### src/rtl/stereo_sample_packer_if.sv
// stereo_sample_packer_if: bundle of the stereo packer's upstream subframe inputs and downstream FIFO handshake
//   master: drives din/vin, dauxin/vauxin, channel, kill, ovf_clr, out_ready; observes the FIFO head and status
//   slave : the packer itself; consumes subframe strobes, presents out_left/out_right/out_valid/level/pair_err/overflow
interface stereo_sample_packer_if #(
    parameter int DEPTH = 16,
    parameter int LW = $clog2(DEPTH) + 1
);
    logic [19:0] din;
    logic vin;
    logic [3:0] dauxin;
    logic vauxin;
    logic channel;
    logic kill;
    logic ovf_clr;
    logic out_ready;
    logic [23:0] out_left;
    logic [23:0] out_right;
    logic out_valid;
    logic [LW-1:0] level;
    logic pair_err;
    logic overflow;
    modport master (
        output din, vin, dauxin, vauxin, channel, kill, ovf_clr, out_ready,
        input out_left, out_right, out_valid, level, pair_err, overflow
    );
    modport slave (
        input din, vin, dauxin, vauxin, channel, kill, ovf_clr, out_ready,
        output out_left, out_right, out_valid, level, pair_err, overflow
    );
endinterface

### src/rtl/stereo_sample_packer.sv
// stereo_sample_packer: pairs channel-A/B subframes into stereo words and queues them in a DEPTH-entry FIFO
//   clk : receive-domain clock
//   rst : asynchronous active-low reset
//   bus : stereo_sample_packer_if.slave (subframe inputs, kill, ovf_clr, out_ready in; FIFO head, level, pair_err, overflow out)
//   PACKER_AUX_EN defined: aux nibble latched into the low 4 bits of each word; undefined: low nibble is zero
module stereo_sample_packer #(
    parameter int DEPTH = 16,
    parameter int LW = $clog2(DEPTH) + 1
) (
    input logic clk,
    input logic rst,
    stereo_sample_packer_if.slave bus
);
    typedef enum logic {WAIT_A, WAIT_B} state_t;
    state_t state;
    logic [23:0] left_q;
    logic [47:0] mem [DEPTH];
    logic [LW-1:0] wr_ptr, rd_ptr, level_q;
    logic pair_err_q, overflow_q;
    logic [23:0] word;
    logic vin_ok, push, full, empty, pop, wr_en, drop;
`ifdef PACKER_AUX_EN
    logic [3:0] aux_q;
    always_ff @(posedge clk or negedge rst)
        if (!rst) aux_q <= '0;
        else if (bus.kill || bus.vin) aux_q <= '0;
        else if (bus.vauxin) aux_q <= bus.dauxin;
    assign word = {bus.din, aux_q};
`else
    logic unused_aux;
    assign unused_aux = ^{bus.dauxin, bus.vauxin};
    assign word = {bus.din, 4'h0};
`endif
    assign vin_ok = bus.vin && !bus.kill;
    assign push = vin_ok && state == WAIT_B && bus.channel;
    assign empty = wr_ptr == rd_ptr;
    // pointers carry one extra wrap bit: equal low bits with differing MSB means full
    assign full = (wr_ptr ^ rd_ptr) == {1'b1, {(LW-1){1'b0}}};
    assign pop = !empty && bus.out_ready;
    // a pop in the same cycle frees the slot, so a full FIFO still accepts the pair
    assign wr_en = push && (!full || pop);
    assign drop = push && full && !pop;
    always_ff @(posedge clk or negedge rst) begin
        if (!rst) begin
            state <= WAIT_A;
            left_q <= '0;
            pair_err_q <= 1'b0;
        end else begin
            pair_err_q <= vin_ok && (state == WAIT_A ? bus.channel : !bus.channel);
            if (bus.kill) begin
                state <= WAIT_A;
                left_q <= '0;
            end else if (bus.vin) begin
                if (!bus.channel) begin
                    left_q <= word;
                    state <= WAIT_B;
                end else begin
                    state <= WAIT_A;
                end
            end
        end
    end
    always_ff @(posedge clk)
        if (wr_en) mem[wr_ptr[LW-2:0]] <= {left_q, word};
    always_ff @(posedge clk or negedge rst) begin
        if (!rst) begin
            wr_ptr <= '0;
            rd_ptr <= '0;
            level_q <= '0;
            overflow_q <= 1'b0;
        end else begin
            if (wr_en) wr_ptr <= wr_ptr + 1'b1;
            if (pop) rd_ptr <= rd_ptr + 1'b1;
            level_q <= level_q + LW'(wr_en) - LW'(pop);
            overflow_q <= drop || (overflow_q && !bus.ovf_clr);
        end
    end
    assign bus.out_valid = !empty;
    assign bus.out_left = empty ? 24'h0 : mem[rd_ptr[LW-2:0]][47:24];
    assign bus.out_right = empty ? 24'h0 : mem[rd_ptr[LW-2:0]][23:0];
    assign bus.level = level_q;
    assign bus.pair_err = pair_err_q;
    assign bus.overflow = overflow_q;
endmodule
### src/flat_wrapper.sv
// flat-port wrapper written by rule: the top's interface ports become plain ports
module stereo_sample_packer_flat 
#(
    parameter int DEPTH = 16,
    parameter int LW = $clog2(DEPTH) + 1
)
  (clk, rst, bus_din, bus_vin, bus_dauxin, bus_vauxin, bus_channel, bus_kill, bus_ovf_clr, bus_out_ready, bus_out_left, bus_out_right, bus_out_valid, bus_level, bus_pair_err, bus_overflow);
  stereo_sample_packer_if #(.DEPTH(DEPTH), .LW(LW)) bus_i ();
  input logic clk;
  input logic rst;
  input wire logic [$bits(bus_i.din)-1:0] bus_din;
  input wire logic [$bits(bus_i.vin)-1:0] bus_vin;
  input wire logic [$bits(bus_i.dauxin)-1:0] bus_dauxin;
  input wire logic [$bits(bus_i.vauxin)-1:0] bus_vauxin;
  input wire logic [$bits(bus_i.channel)-1:0] bus_channel;
  input wire logic [$bits(bus_i.kill)-1:0] bus_kill;
  input wire logic [$bits(bus_i.ovf_clr)-1:0] bus_ovf_clr;
  input wire logic [$bits(bus_i.out_ready)-1:0] bus_out_ready;
  output wire logic [$bits(bus_i.out_left)-1:0] bus_out_left;
  output wire logic [$bits(bus_i.out_right)-1:0] bus_out_right;
  output wire logic [$bits(bus_i.out_valid)-1:0] bus_out_valid;
  output wire logic [$bits(bus_i.level)-1:0] bus_level;
  output wire logic [$bits(bus_i.pair_err)-1:0] bus_pair_err;
  output wire logic [$bits(bus_i.overflow)-1:0] bus_overflow;
  assign bus_i.din = bus_din;
  assign bus_i.vin = bus_vin;
  assign bus_i.dauxin = bus_dauxin;
  assign bus_i.vauxin = bus_vauxin;
  assign bus_i.channel = bus_channel;
  assign bus_i.kill = bus_kill;
  assign bus_i.ovf_clr = bus_ovf_clr;
  assign bus_i.out_ready = bus_out_ready;
  assign bus_out_left = bus_i.out_left;
  assign bus_out_right = bus_i.out_right;
  assign bus_out_valid = bus_i.out_valid;
  assign bus_level = bus_i.level;
  assign bus_pair_err = bus_i.pair_err;
  assign bus_overflow = bus_i.overflow;
  stereo_sample_packer #(.DEPTH(DEPTH), .LW(LW)) u_core (.clk(clk), .rst(rst), .bus(bus_i));
endmodule
### config.mk
export PLATFORM = asap7
export DESIGN_NAME = stereo_sample_packer_flat
export DESIGN_NICKNAME = d
export VERILOG_FILES = /design/src/rtl/stereo_sample_packer_if.sv /design/src/rtl/stereo_sample_packer.sv /design/src/flat_wrapper.sv
export SDC_FILE = /design/constraint.sdc
export NUM_CORES = 1
export LEC_CHECK = 0
export BUFFER_PORTS_ARGS = -buffer_cell BUFx3_ASAP7_75t_R
export CAP_MARGIN = 20
export CORE_ASPECT_RATIO = 1.5
export CORE_UTILIZATION = 55
export CORNER = BC
export DETAILED_ROUTE_END_ITERATION = 12
export GPL_ROUTABILITY_DRIVEN = 0
export PLACE_DENSITY_LB_ADDON = 0.12
export SYNTH_ARGS = -nofsm -noshare
export SYNTH_HDL_FRONTEND = slang
export SYNTH_SLANG_ARGS = --single-unit
### constraint.sdc
# times in ps, capacitances in fF
create_clock -name clk -period 440 [get_ports clk]
set_input_delay 88 -clock clk [delete_from_list [all_inputs] [get_ports clk]]
set_output_delay 88 -clock clk [all_outputs]
set_load 5 [all_outputs]
Word level (Yosys, flattened, before mapping)

Memories as Yosys holds them, arrays and structs flattened.
Index checks and enable logic that the tools add are counted.
W data, S select, Z words.

Add/sub/neg operators: 4
Equality and inequality tests: 3
Muxes and demuxes: 11
Bitwise operators: 1
Reduce and logical (&&, ||, !) cells: 19

Operators with widths:

| operator              | count |
|---|---|
| $mux W24              | 5 |
| $add A5 B1 Y5 const B | 2 |
| $logic_and A1 B1 Y1   | 9 |
| $logic_not A1 Y1      | 6 |
| $mux W1               | 6 |
| $add A5 B1 Y5         | 1 |
| $eq A5 B5 Y1          | 1 |
| $eq A5 B5 Y1 const B  | 1 |
| $sub A5 B1 Y5         | 1 |
| $xor A5 B5 Y5         | 1 |
| $logic_or A1 B1 Y1    | 2 |
| $ne A2 B1 Y1 const B  | 1 |
| $reduce_and A2 Y1     | 1 |
| $reduce_bool A2 Y1    | 1 |

Register bits: 42
RAM bits: 704
Input bits: 32
Logic and storage cells: 46
Memories: 1

Memories:

| memory     | words | bits a word | rd ports | clocked after Yosys merged registers in | wr ports | RTL line                   | text |
|---|---|---|---|---|---|---|---|
| u_core.mem | 16    | 44          | 1        | 0                                       | 1        | stereo_sample_packer.sv:17 | `logic [47:0] mem [DEPTH];` |

Logic depth before layout (Yosys ltp)

Gate-level depths: netlist of the first run.

Depth after elaboration: 7
Mapped depth: 14

Least setup slack after synthesis of the first run

Ideal clock, no wire load.

Path kind: input-to-reg
From: in bus_channel
To: reg u_core.level_q[4] (netlist: u_core.bus.level[4])
Arrival: 329.9 ps
Slack: 95.4 ps
Stages: 12
Path buffers: 3
Cell sequence: INVx1 > OR4x1 > BUFx2 > AOI21x1 > BUFx2 > BUFx2 > OAI21x1 > FAx1 > INVx1 > OR4x1 > AND2x2 > XNOR2x2

Cells in the longest elaborated chain, start to end: 4

Ends and longest elaborated chain:

| what                   | RTL line                   | text |
|---|---|---|
| start: declaration     | flat_wrapper.sv:15         | `input wire logic [$bits(bus_i.channel)-1:0] bus_channel;` |
| $logic_and A1 B1 Y1    | stereo_sample_packer.sv:35 | `assign push = vin_ok && state == WAIT_B && bus.channel;` |
| $logic_and A1 B1 Y1    | stereo_sample_packer.sv:41 | `assign wr_en = push && (!full \|\| pop);` |
| $add A5 B1 Y5          | stereo_sample_packer.sv:74 | `level_q <= level_q + LW'(wr_en) - LW'(pop);` |
| $sub A5 B1 Y5          | stereo_sample_packer.sv:74 |  |
| end signal: assignment | stereo_sample_packer.sv:74 |  |
| end: declaration       | stereo_sample_packer.sv:18 | `logic [LW-1:0] wr_ptr, rd_ptr, level_q;` |

No other way between the ends.
A chain may end at the register's enable or synchronous reset.

Worst setup path after layout of the first run

From: reg u_core.rd_ptr[1]
To: out bus_out_left[17]

Cells in the longest elaborated chain, start to end: 2
Elaborated cells on any way between the ends: 3

Ends and longest elaborated chain:

| what                                                   | RTL line                   | text |
|---|---|---|
| start: declaration                                     | stereo_sample_packer.sv:18 |  |
| start signal: assignment                               | stereo_sample_packer.sv:73 | `if (pop) rd_ptr <= rd_ptr + 1'b1;` |
| $mem_v2 Z16 W44 / $eq A5 B5 Y1 (equally long branches) | -                          |  |
| $mux W24 (*)                                           | stereo_sample_packer.sv:79 | `assign bus.out_left = empty ? 24'h0 : mem[rd_ptr[LW-2:0]][47:24];` |
| end: declaration                                       | flat_wrapper.sv:19         | `output wire logic [$bits(bus_i.out_left)-1:0] bus_out_left;` |

Mark *: on every way between the ends. The rest lies on a longest branch, timed or not.

==> load_flow_metrics.sql, run 1 <==
INSERT INTO impl_metrics (metric_group, metric, value, unit) VALUES
('floorplanning', 'placeableCoreArea', '849', 'µm²'),
('clock_network', 'clockBufferDepth', '3', ''),
('outcome', 'run_status', 'finished with violations', ''),
('sta', 'timing_worst_slew_pin_value', '207', 'ps'),
('worst_setup_path', 'critical_path_endpoint_category', 'primary output', ''),
('synthesis', 'post_synth.cell_area_avg', '0.127', 'µm²'),
('sta', 'final.min_clock_period', '454', 'ps'),
('worst_setup_path', 'critical_path_class', 'reg2out', ''),
('synthesis', 'synth_seq_cells', '678', ''),
('sta', 'finalHoldViolations', '0', ''),
('routing', 'ant_nets', '0', ''),
('cells_and_area', 'design.final.nets', '3582', ''),
('sta', 'final.setup.worst_slack', '-14.4', 'ps'),
('worst_setup_path', 'worst_ep_arrival_time', '366', 'ps'),
('power_and_ir_drop', 'finalPower', '8.30', 'mW'),
('floorplanning', 'dieHeight', '37.8', 'µm'),
('routing', 'drt-total-wl', '11200', 'µm'),
('global_route', 'grt.busiest_layer', 'M3', ''),
('worst_setup_path', 'crit_chain', 'BUFx6f, BUFx6f, NAND2x1, OA211x2, OA33x2, AND3x1, BUFx3', ''),
('worst_setup_path', 'setup.reg_to_reg.worst_slack', '59', 'ps'),
('cells_and_area', 'antenna_cells_inserted', '0', ''),
('global_route', 'grt.m4_usage', '0.0193', ''),
('power_and_ir_drop', 'worst_ir_drop_vdd', '0.00614', 'V'),
('clock_network', 'clk_pin_slew', '19', 'ps'),
('power_and_ir_drop', 'powerDensity', '17200', 'mW/mm²'),
('synthesis', 'syn-cell-area', '469', 'µm²'),
('placed_design', 'place.detailed.hpwl', '6980', 'µm'),
('synthesis', 'yosysTopAreaCellShare', '0.398', ''),
('global_route', 'maximum_number_of_pins_on_one_net_before_global_route_repair', '104', ''),
('worst_setup_path', 'largest_fanout_on_the_critical_path', '91', ''),
('global_route', 'grt_pass1_vias', '29500', ''),
('flow_run', 'drv.max_cap_violation_count', '0', ''),
('sta', 'setup_total_negative_slack', '-98.0', 'ps'),
('synthesis', 'netlist-cell-type-count', '31', ''),
('synthesis', 'postSynth.asyncResetShare', '0.0560', ''),
('synthesis', 'synth.yosys.seq_area_share', '0.429', ''),
('clock_network', 'cts_stage_hold_buffer_count', '0', ''),
('floorplanning', 'fp.dieW', '25.8', 'µm'),
('clock_network', 'number_of_buffers_added_by_the_clock_tree_synthesis_step', '35', ''),
('worst_setup_path', 'worst_setup_path_startpoint', 'u_core.rd_ptr[1]', ''),
('routing', 'initialDrtViolationCount', '1063', ''),
('routing', 'vias_per_cell', '8.55', ''),
('synthesis', 'netlist_top_cells_count', 'DFFHQNx1_ASAP7_75t_R (640), AND3x1_ASAP7_75t_R (492), NAND2x1_ASAP7_75t_R (457), INVx1_ASAP7_75t_R (424), BUFx2_ASAP7_75t_R (392)', ''),
('placed_design', 'io_buffers', '74', ''),
('sta', 'fin_crit_sh', '1.03', ''),
('cells_and_area', 'drive_gt1_frac', '0.259', ''),
('sta', 'slew_violations', '0', ''),
('floorplanning', 'top_level_ports', '88', ''),
('synthesis', 'netlist_instances', '3693', ''),
('outcome', 'failed_checks', 'negative setup slack', ''),
('synthesis', 'ys_warn_count', '1', ''),
('cells_and_area', 'layout-area-overhead-vs-synth', '2.90', '%'),
('sta', 'slew_headroom', '0.354', ''),
('worst_setup_path', 'timing.critical_path.required', '352', 'ps'),
('sta', 'max_freq', '2200', 'MHz'),
('placed_design', 'dp_worst_setup_slack', '81.7', 'ps'),
('worst_setup_path', 'critical_path.reg2reg.startpoint', 'u_core.wr_ptr[1]', ''),
('power_and_ir_drop', 'static-leakage-power', '328', 'nW'),
('routing', 'wl_per_cell', '2.92', 'µm'),
('worst_setup_path', 'start_kind', 'flip-flop', ''),
('clock_network', 'clock_tree.root_cell', 'BUFx8_ASAP7_75t_R', ''),
('synthesis', 'ys.flop_type', 'DFFHQNx1_ASAP7_75t_R', ''),
('worst_setup_path', 'critPathSlowestCell', 'DFFASRHQNx1_ASAP7_75t_R', ''),
('routing', 'vias', '32800', ''),
('floorplanning', 'die_area', '976', 'µm²'),
('routing', 'drt-pass1-iter-count', '5', ''),
('clock_network', 'cts.sinks', '678', ''),
('floorplanning', 'initial_core_util', '0.553', ''),
('synthesis', 'synth.area.top_cells', 'DFFHQNx1_ASAP7_75t_R (40%), AND3x1_ASAP7_75t_R (9.2%), NAND2x1_ASAP7_75t_R (8.5%)', ''),
('global_route', 'grt_first_pass_wirelength', '16700', 'µm'),
('sta', 'finalSetupViolCount', '9', '');
==> worst max-delay path: cells and delay by family (launching register included) <==
family,cells,cell delay (ps)
buf+inv,3,80
compound gates,2,44
simple gates,2,51
flops,1,54
==> layer usage <==
metal  vias up  routed length (µm)  part of all wire
M6           6                   3           0.00027
M2       18400                3850              0.34
M7           -                   8           0.00071
M4         164                1060             0.095
M5           8                 212             0.019
M3        2146                6070              0.54
M1       12100                   -                 -
==> power breakdown <==
group / total (mW) / leakage [nW] / switching (mW) / internal [mW]
Combinational: 3.59 / 220 / 1.88 / 1.71
Clock: 1.77 / 14.9 / 0.825 / 0.945
Sequential: 2.94 / 93.9 / 0.223 / 2.71
==> flip-flops by register name, indices dropped and copies added, names as in the netlist <==
signal and cells:
u_core.left_q 20, u_core.mem 640, u_core.bus.pair_err 1, u_core.rd_ptr 5, u_core.wr_ptr 5, u_core.bus.overflow 1
u_core.bus.level 5, u_core.state 1
==> cell usage in the layout (no fill, tap or decap), drive strengths merged, types with 2 or more instances in the layout <==
cell type,instances
OR3,3
DFFHQN,640
AND2,109
BUF,242
XNOR2,17
OA211,341
AO21,221
INV,427
DFFASRHQN,38
AOI21,322
TIELO,8
XOR2,6
AO32,2
OR2,2
AND3,492
AND4,7
NAND2,457
OR4,5
TIEHI,38
OA33,80
AO211,5
OAI21,2
NOR2,3
OA21,103
==> cells by family after synthesis <==
logic type               share of synthesized area
buffers and inverters                        0.104
AO/OA/AOI/OAI                                0.257
AND/OR/NAND/NOR                              0.202
adder cells (fa/ha/maj)                   0.000435
other                                     0.000186
XOR/XNOR                                   0.00786
flip-flops                                   0.429
==> stage by stage <==
| step | hold WS [ps] | std cells | area [µm²] | util |
|---|---|---|---|---|
| after global routing | 12.8 | 3839 | 483 | 0.569 |
| after floorplan | 35.2 | 3737 | 471 | - |
| after CTS | 15.7 | 3835 | 482 | 0.568 |
| after global placement | 35.9 | 3772 | 466 | 0.550 |
| after detailed placement | 36.1 | 3772 | 466 | 0.550 |
| final | 13.3 | 3839 | 483 | 0.569 |
==> final cells by class <==
type,instances,area [µm²]
multi-input cells,2181,220
flip-flops and latches,678,201
clock buffers,59,14.9
clock inverters,4,0.612
well taps,264,7.70
inverters,424,18.6
tie cells,46,2.01
repair buffers,183,17.7
fillers,4342,366
==> path summary, 6_finish.rpt <==
path | endpoint | depth (start not counted)
max in group asynchronous | u_core.left_q[16] | 1
min in group clk | u_core.state | 2
max | bus_out_left[17] | 7
max reg2reg | u_core.mem[12][3] | 7
min reg2reg | u_core.mem[2][30] | 1
min | u_core.bus.level[4] | 1
==> what timing repair did <==
action,in CTS,in global routing
hold endpoints to repair,0,0
endpoints found under the setup margin,2,32
resized for setup,1,8
pin swaps,0,8
setup buffers,0,4
(Power assumes the default switching activity.)
==> run 2: changes to the inputs <==
--- a/config.mk
+++ b/config.mk
@@ -8,7 +8,7 @@
 export BUFFER_PORTS_ARGS = -buffer_cell BUFx3_ASAP7_75t_R
 export CAP_MARGIN = 20
 export CORE_ASPECT_RATIO = 1.5
-export CORE_UTILIZATION = 55
+export CORE_UTILIZATION = 35
 export CORNER = BC
 export DETAILED_ROUTE_END_ITERATION = 12
 export GPL_ROUTABILITY_DRIVEN = 0
==> run 2 against run 1 <==
Net effect:
- core utilization down 20 points
- sequential cell count unchanged
- the run now ends clean
- sequential share of layout area down 1.1 points
- largest power group unchanged
- critical endpoint unchanged
- clock skew down 0.84 ps
- combinational power up 3%
- die area up 53%
- routed wire length up 18%
- non-clock buffer count up 28
==> load_flow_metrics.sql, run 2 (synthesis gave the netlist of run 1 again) <==
INSERT INTO impl_metrics (metric_group, metric, value, unit) VALUES
('outcome', 'run_status', 'completed', ''),
('routing', 'vias', '32500', ''),
('routing', 'vias_per_cell', '8.08', ''),
('sta', 'slew_violations', '0', ''),
('worst_setup_path', 'critical-path-top-delay-family', 'compound AO/OA/AOI/OAI gates', ''),
('clock_network', 'cts.sinks', '678', ''),
('clock_network', 'clk_pin_slew', '16', 'ps'),
('cells_and_area', 'antenna_cells_inserted', '0', ''),
('floorplanning', 'die_area', '0.00149', 'mm²'),
('worst_setup_path', 'crit_path_max_incr_delay', '58', 'ps'),
('sta', 'finalHoldViolations', '0', ''),
('placed_design', 'io_buffers', '74', ''),
('routing', 'detail_route_m4_wl', '665', 'µm'),
('routing', 'initialDrtViolationCount', '619', ''),
('worst_setup_path', 'crit_chain', 'BUFx6f, BUFx6f, OA211x2, OA33x2, AND3x1, BUFx3', ''),
('routing', 'wl_per_cell', '3.28', 'µm'),
('routing', 'ant_nets', '0', ''),
('worst_setup_path', 'timing.critical_path.required', '352', 'ps'),
('clock_network', 'number_of_buffers_added_by_the_clock_tree_synthesis_step', '36', ''),
('routing', 'drt-pass1-iter-count', '4', ''),
('clock_network', 'clock_tree_from_tritoncts', 'built', ''),
('sta', 'rsz_0062_raised_after_global_routing', 'false', ''),
('global_route', 'grt_pass1_vias', '28400', ''),
('cells_and_area', 'layout.cells.most_common_list', 'DFFHQNx1_ASAP7_75t_R (640), AND3x1_ASAP7_75t_R (492), NAND2x1_ASAP7_75t_R (446)', ''),
('cells_and_area', 'layout-area-overhead-vs-synth', '5.65', '%'),
('clock_network', 'clockBufferDepth', '3', ''),
('worst_setup_path', 'critical_path_class', 'reg2out', ''),
('sta', 'slew_headroom', '0.389', ''),
('floorplanning', 'top_level_ports', '88', ''),
('sta', 'final.setup_skew', '8.19', 'ps'),
('clock_network', 'cts-htree-levels', '2', ''),
('clock_network', 'clock_tree.root_cell', 'BUFx16f_ASAP7_75t_R', ''),
('placed_design', 'place.detailed.hpwl', '8070', 'µm'),
('sta', 'final.min_clock_period', '431', 'ps'),
('placed_design', 'dp_cells', '3950', ''),
('worst_setup_path', 'worst_ep_arrival_time', '343', 'ps'),
('floorplanning', 'fp-row-count', '165', ''),
('routing', 'drt-m2-wl', '5140', 'µm'),
('worst_setup_path', 'critical_path_endpoint_category', 'primary output', ''),
('sta', 'finalSetupViolCount', '0', ''),
('worst_setup_path', 'critical-path-top-cell-by-count', 'BUFx6f_ASAP7_75t_R', ''),
('global_route', 'maximum_number_of_pins_on_one_net_before_global_route_repair', '69', ''),
('power_and_ir_drop', 'static-leakage-power', '338', 'nW'),
('sta', 'setup_total_negative_slack', '0', 'ps'),
('global_route', 'track_usage', '0.103', ''),
('cells_and_area', 'commonest_non_fill_non_tap_cell_in_the_layout', 'DFFHQNx1_ASAP7_75t_R', ''),
('power_and_ir_drop', 'worst_ir_drop_vdd', '0.00561', 'V'),
('clock_network', 'clock_latency', '68', 'ps'),
('sta', 'fin_crit_sh', '0.979', ''),
('routing', 'drt-total-wl', '13200', 'µm'),
('worst_setup_path', 'critPathSlowestCell', 'OA211x2_ASAP7_75t_R', ''),
('cells_and_area', 'layoutNonFillerInstCount', '4017', ''),
('sta', 'final.setup.worst_slack', '9.39', 'ps'),
('floorplanning', 'fp.dieW', '31.9', 'µm'),
('routing', 'wl_m3', '7180', 'µm'),
('cells_and_area', 'largest_reg_flops', '640', ''),
('worst_setup_path', 'r2r_end', 'u_core.mem[3][16]', ''),
('floorplanning', 'placeableCoreArea', '0.00133', 'mm²'),
('flow_run', 'drv.max_cap_violation_count', '0', ''),
('worst_setup_path', 'worst-r2r-cell-count', '8', ''),
('worst_setup_path', 'largest_fanout_on_the_critical_path', '63', ''),
('sta', 'timing_worst_slew_pin_value', '195', 'ps'),
('worst_setup_path', 'critical_path.reg2reg.startpoint', 'u_core.rd_ptr[0]', ''),
('worst_setup_path', 'setup.reg_to_reg.worst_slack', '81', 'ps'),
('clock_network', 'cts_stage_hold_buffer_count', '0', ''),
('sta', 'worst_hold_slack', '22.8', 'ps'),
('sta', 'max_freq', '2320', 'MHz'),
('worst_setup_path', 'worst-path-buf-inv', '3', ''),
('hold_path', 'min_delay_path_class', 'in2async', ''),
('placed_design', 'dp_worst_setup_slack', '72.1', 'ps'),
('floorplanning', 'dieHeight', '46.8', 'µm'),
('power_and_ir_drop', 'powerDensity', '17900', 'mW/mm²'),
('cells_and_area', 'design.final.nets', '3611', ''),
('cells_and_area', 'drive_gt1_frac', '0.264', ''),
('worst_setup_path', 'start_kind', 'flip-flop', ''),
('routing', 'drc_errors', '0', ''),
('floorplanning', 'initial_core_util', '0.353', ''),
('global_route', 'globalRouteOverflowTotal', '0', ''),
('global_route', 'grt_first_pass_wirelength', '18600', 'µm');
run 2: changes by cell type in the layout (fill, tap and decap cells not counted), sizes merged:
cell  previous run  this run
BUF            242       269
INV            427       429
run 2: layer usage:
metal  global-route usage  vias to the layer above  part of all wire
M4                 0.0121                      101             0.050
M6                      0                        0                 0
M1                      -                    12200                 -
M3                  0.237                     1260              0.55
M5                 0.0123                        0             0.014
M2                  0.233                    18900              0.39
M7                      0                        -                 0
run 2: worst max path at each step:
stage / startpoint / endpoint / slack [ps] / cells past startpoint
after detailed placement: bus_channel / u_core.mem[14][3] / 72 / 9
final: u_core.rd_ptr[0] / bus_out_left[17] / 9 / 6
after global routing: u_core.rd_ptr[0] / bus_out_left[13] / 2 / 6
after CTS: u_core.rd_ptr[1] / bus_out_right[6] / 6 / 7
after global placement: bus_channel / u_core.mem[14][3] / 74 / 9
after floorplan: bus_channel / u_core.bus.level[4] / 95 / 12
run 2: layout make-up:
class	count	area [µm²]
Timing Repair Buffer	211	21.2
Inverter	424	18.6
Sequential cell	678	201
Clock buffer	58	20.1
Multi-Input combinational cell	2181	220
Clock inverter	6	0.656
Fill cell	6427	835
Tie cell	46	2.01
Tap cell	413	12.0
run 2: stage by stage:
| stage | total power [mW] | area [µm²] | utilization |
|---|---|---|---|
| after floorplan | 5.95 | 471 | - |
| after global placement | 6.71 | 474 | 0.357 |
| after detailed placement | 6.70 | 474 | 0.357 |
| after CTS | 8.89 | 495 | 0.372 |
| after global routing | 9.10 | 496 | 0.373 |
| final | 8.86 | 496 | 0.373 |
run 2: power breakdown:
group	total, mW	switching (mW)	internal [mW]
Sequential	2.94	0.222	2.71
Combinational	3.69	1.94	1.74
Clock	2.24	0.872	1.36
Total	8.86	3.04	5.82
run 2: what timing repair did:
item | in CTS | in global routing
setup endpoints to repair | 0 | 13
endpoints found under the hold margin | 0 | 0
gates resized for setup | 0 | 1
setup buffers | 0 | 2
==> run 3: changes to the inputs <==
--- a/config.mk
+++ b/config.mk
@@ -5,7 +5,7 @@
 export SDC_FILE = /design/constraint.sdc
 export NUM_CORES = 1
 export LEC_CHECK = 0
-export BUFFER_PORTS_ARGS = -buffer_cell BUFx3_ASAP7_75t_R
+export BUFFER_PORTS_ARGS = -buffer_cell BUFx2_ASAP7_75t_R
 export CAP_MARGIN = 20
 export CORE_ASPECT_RATIO = 1.5
 export CORE_UTILIZATION = 35
==> run 3 against run 2 <==
Net effect:
- the run now ends with negative setup slack unresolved
- core utilization is 0.25 points lower
- register-to-register slack worse by 2 ps
- hold slack better by 8.9 ps
- setup slack worse by 14 ps
- power is 1.7% lower
- clock skew is 1.8 ps higher
- first-iteration DRC count is 2.4% higher
- largest power group unchanged
==> load_flow_metrics.sql, run 3 (synthesis gave the netlist of run 1 again) <==
INSERT INTO impl_metrics (metric_group, metric, value, unit) VALUES
('sta', 'final.min_clock_period', '445', 'ps'),
('clock_network', 'clock_latency', '71', 'ps'),
('worst_setup_path', 'timing.critical_path.required', '352', 'ps'),
('sta', 'finalHoldViolations', '0', ''),
('routing', 'drt-total-wl', '13200', 'µm'),
('global_route', 'maximum_number_of_pins_on_one_net_before_global_route_repair', '91', ''),
('floorplanning', 'placeableCoreArea', '0.00133', 'mm²'),
('worst_setup_path', 'crit_path_max_incr_delay', '58', 'ps'),
('cells_and_area', 'design.final.nets', '3598', ''),
('routing', 'wl_per_cell', '3.31', 'µm'),
('sta', 'max_freq', '2250', 'MHz'),
('cells_and_area', 'commonest_non_fill_non_tap_cell_in_the_layout', 'DFFHQNx1_ASAP7_75t_R', ''),
('worst_setup_path', 'critical_path_class', 'reg2out', ''),
('worst_setup_path', 'crit_chain', 'BUFx6f, INVx3, BUFx10, OA211x2, OA33x2, AND3x1, BUFx2', ''),
('clock_network', 'clock_tree_from_tritoncts', 'built', ''),
('placed_design', 'io_buffers', '74', ''),
('placed_design', 'place.detailed.hpwl', '7870', 'µm'),
('sta', 'timing_worst_slew_pin_value', '187', 'ps'),
('placed_design', 'dp_cells', '3935', ''),
('cells_and_area', 'layout.cells.most_common_list', 'DFFHQNx1_ASAP7_75t_R (640), AND3x1_ASAP7_75t_R (492), NAND2x1_ASAP7_75t_R (444)', ''),
('cells_and_area', 'layoutNonFillerInstCount', '4000', ''),
('routing', 'initialDrtViolationCount', '634', ''),
('sta', 'fin_crit_sh', '1.01', ''),
('global_route', 'grt_first_pass_wirelength', '18500', 'µm'),
('clock_network', 'cts-htree-levels', '2', ''),
('power_and_ir_drop', 'powerDensity', '17700', 'mW/mm²'),
('sta', 'slew_headroom', '0.417', ''),
('worst_setup_path', 'critPathSlowestCell', 'OA211x2_ASAP7_75t_R', ''),
('clock_network', 'clk_pin_slew', '20', 'ps'),
('outcome', 'failed_checks', 'negative setup slack', ''),
('floorplanning', 'die_area', '0.00149', 'mm²'),
('sta', 'slew_violations', '0', ''),
('floorplanning', 'dieHeight', '46.8', 'µm'),
('routing', 'vias_per_cell', '8.16', ''),
('floorplanning', 'initial_core_util', '0.353', ''),
('power_and_ir_drop', 'worst_ir_drop_vdd', '0.00474', 'V'),
('global_route', 'globalRouteOverflowTotal', '0', ''),
('floorplanning', 'fp.dieW', '31.9', 'µm'),
('worst_setup_path', 'largest_fanout_on_the_critical_path', '90', ''),
('power_and_ir_drop', 'finalPower', '8.71', 'mW'),
('cells_and_area', 'fin_area', '492', 'µm²'),
('worst_setup_path', 'critical_path_endpoint_category', 'primary output', ''),
('routing', 'ant_nets', '0', ''),
('flow_run', 'drv.max_cap_violation_count', '0', ''),
('outcome', 'run_status', 'finished with violations', ''),
('hold_path', 'worstHoldPathCells', '2', ''),
('clock_network', 'clock_tree.root_cell', 'BUFx16f_ASAP7_75t_R', ''),
('sta', 'final.setup_skew', '10.0', 'ps'),
('worst_setup_path', 'worst_ep_arrival_time', '357', 'ps'),
('clock_network', 'number_of_buffers_added_by_the_clock_tree_synthesis_step', '36', ''),
('placed_design', 'dpl_cell_area', '472', 'µm²'),
('sta', 'setup_total_negative_slack', '-7.70', 'ps'),
('clock_network', 'clockBufferDepth', '3', ''),
('routing', 'vias', '32600', ''),
('sta', 'finalSetupViolCount', '5', ''),
('sta', 'rsz_0062_raised_after_global_routing', 'false', ''),
('routing', 'drc_errors', '0', ''),
('worst_setup_path', 'worst-r2r-cell-count', '10', ''),
('hold_path', 'min_delay_path_class', 'in2reg', ''),
('cells_and_area', 'drive_gt1_frac', '0.261', ''),
('global_route', 'track_usage', '0.103', ''),
('floorplanning', 'fp-row-count', '165', ''),
('routing', 'drt-pass1-iter-count', '4', ''),
('worst_setup_path', 'start_kind', 'flip-flop', ''),
('floorplanning', 'top_level_ports', '88', ''),
('cells_and_area', 'antenna_cells_inserted', '0', ''),
('power_and_ir_drop', 'static-leakage-power', '335', 'nW'),
('cells_and_area', 'largest_reg_flops', '640', ''),
('clock_network', 'cts.sinks', '678', ''),
('global_route', 'grt_pass1_vias', '28100', ''),
('sta', 'final.setup.worst_slack', '-5.08', 'ps'),
('cells_and_area', 'layout-area-overhead-vs-synth', '4.95', '%');
-- run 3: cell types whose count changed in the layout (fill, tap and decap cells not counted), sizes merged --
cell / previous run / this run
INV: 429 / 430
BUF: 269 / 252
CKINVDC: 1 / 0
-- run 3: final timing paths --
| path | start | to | slack, ps |
|---|---|---|---|
| hold reg to reg | u_core.mem[14][32] | u_core.mem[14][32] | 36 |
| min in group asynchronous | rst | u_core.bus.overflow | 34 |
| hold / removal | bus_kill | u_core.state | 32 |
| setup reg to reg | u_core.wr_ptr[3] | u_core.bus.level[4] | 79 |
| setup / recovery | u_core.rd_ptr[0] | bus_out_right[10] | -5 |
| max in group asynchronous | rst | u_core.left_q[23] | 345 |
-- run 3: area by class of cell --
cell class / instances / area, µm²
Inverter: 424 / 18.6
Fill cell: 6511 / 838
Sequential cell: 678 / 201
Clock buffer: 54 / 19.1
Tie cell: 46 / 2.01
Clock inverter: 6 / 0.437
Timing Repair Buffer: 198 / 19.0
Tap cell: 413 / 12.0
Multi-Input combinational cell: 2181 / 220
-- run 3: worst max-delay path, delay by kind of cell (launching register included) --
kind | cells | cell delay (ps)
simple gates | 1 | 18
compound gates | 2 | 87
flops | 1 | 48
buf+inv | 4 | 80
-- run 3: timing repair --
item                                    in CTS  in global routing
hold buffers                                 0                  0
pin swaps                                    3                  2
resized for setup                            1                  3
endpoints found under the setup margin      35                 16
setup buffers                                4                  1
-- run 3: metal layers --
layer | vias up | routed length (µm) | GRT usage
M7 | - | 0 | 0
M6 | 0 | 0 | 0
M5 | 0 | 185 | 0.0121
M4 | 121 | 648 | 0.0122
M3 | 1213 | 7140 | 0.235
M2 | 19200 | 5250 | 0.235
M1 | 12200 | - | -
-- run 3: report_power, final --
group	leakage (nW)	switching (mW)	internal [mW]
logic	221	1.95	1.66
registers	93.9	0.217	2.71
clock network	19.9	0.864	1.30
total	335	3.03	5.68
-- run 3: through the flow --
step | setup WS (ps) | hold WS, ps | utilization
final | -5.08 | 31.7 | 0.370
after global routing | 0.863 | 26.4 | 0.370
after CTS | 0.436 | 21.8 | 0.370
after detailed placement | 66.2 | 36.2 | 0.355
after global placement | 65.1 | 35.9 | 0.355
after floorplan | 95.4 | 35.2 | -
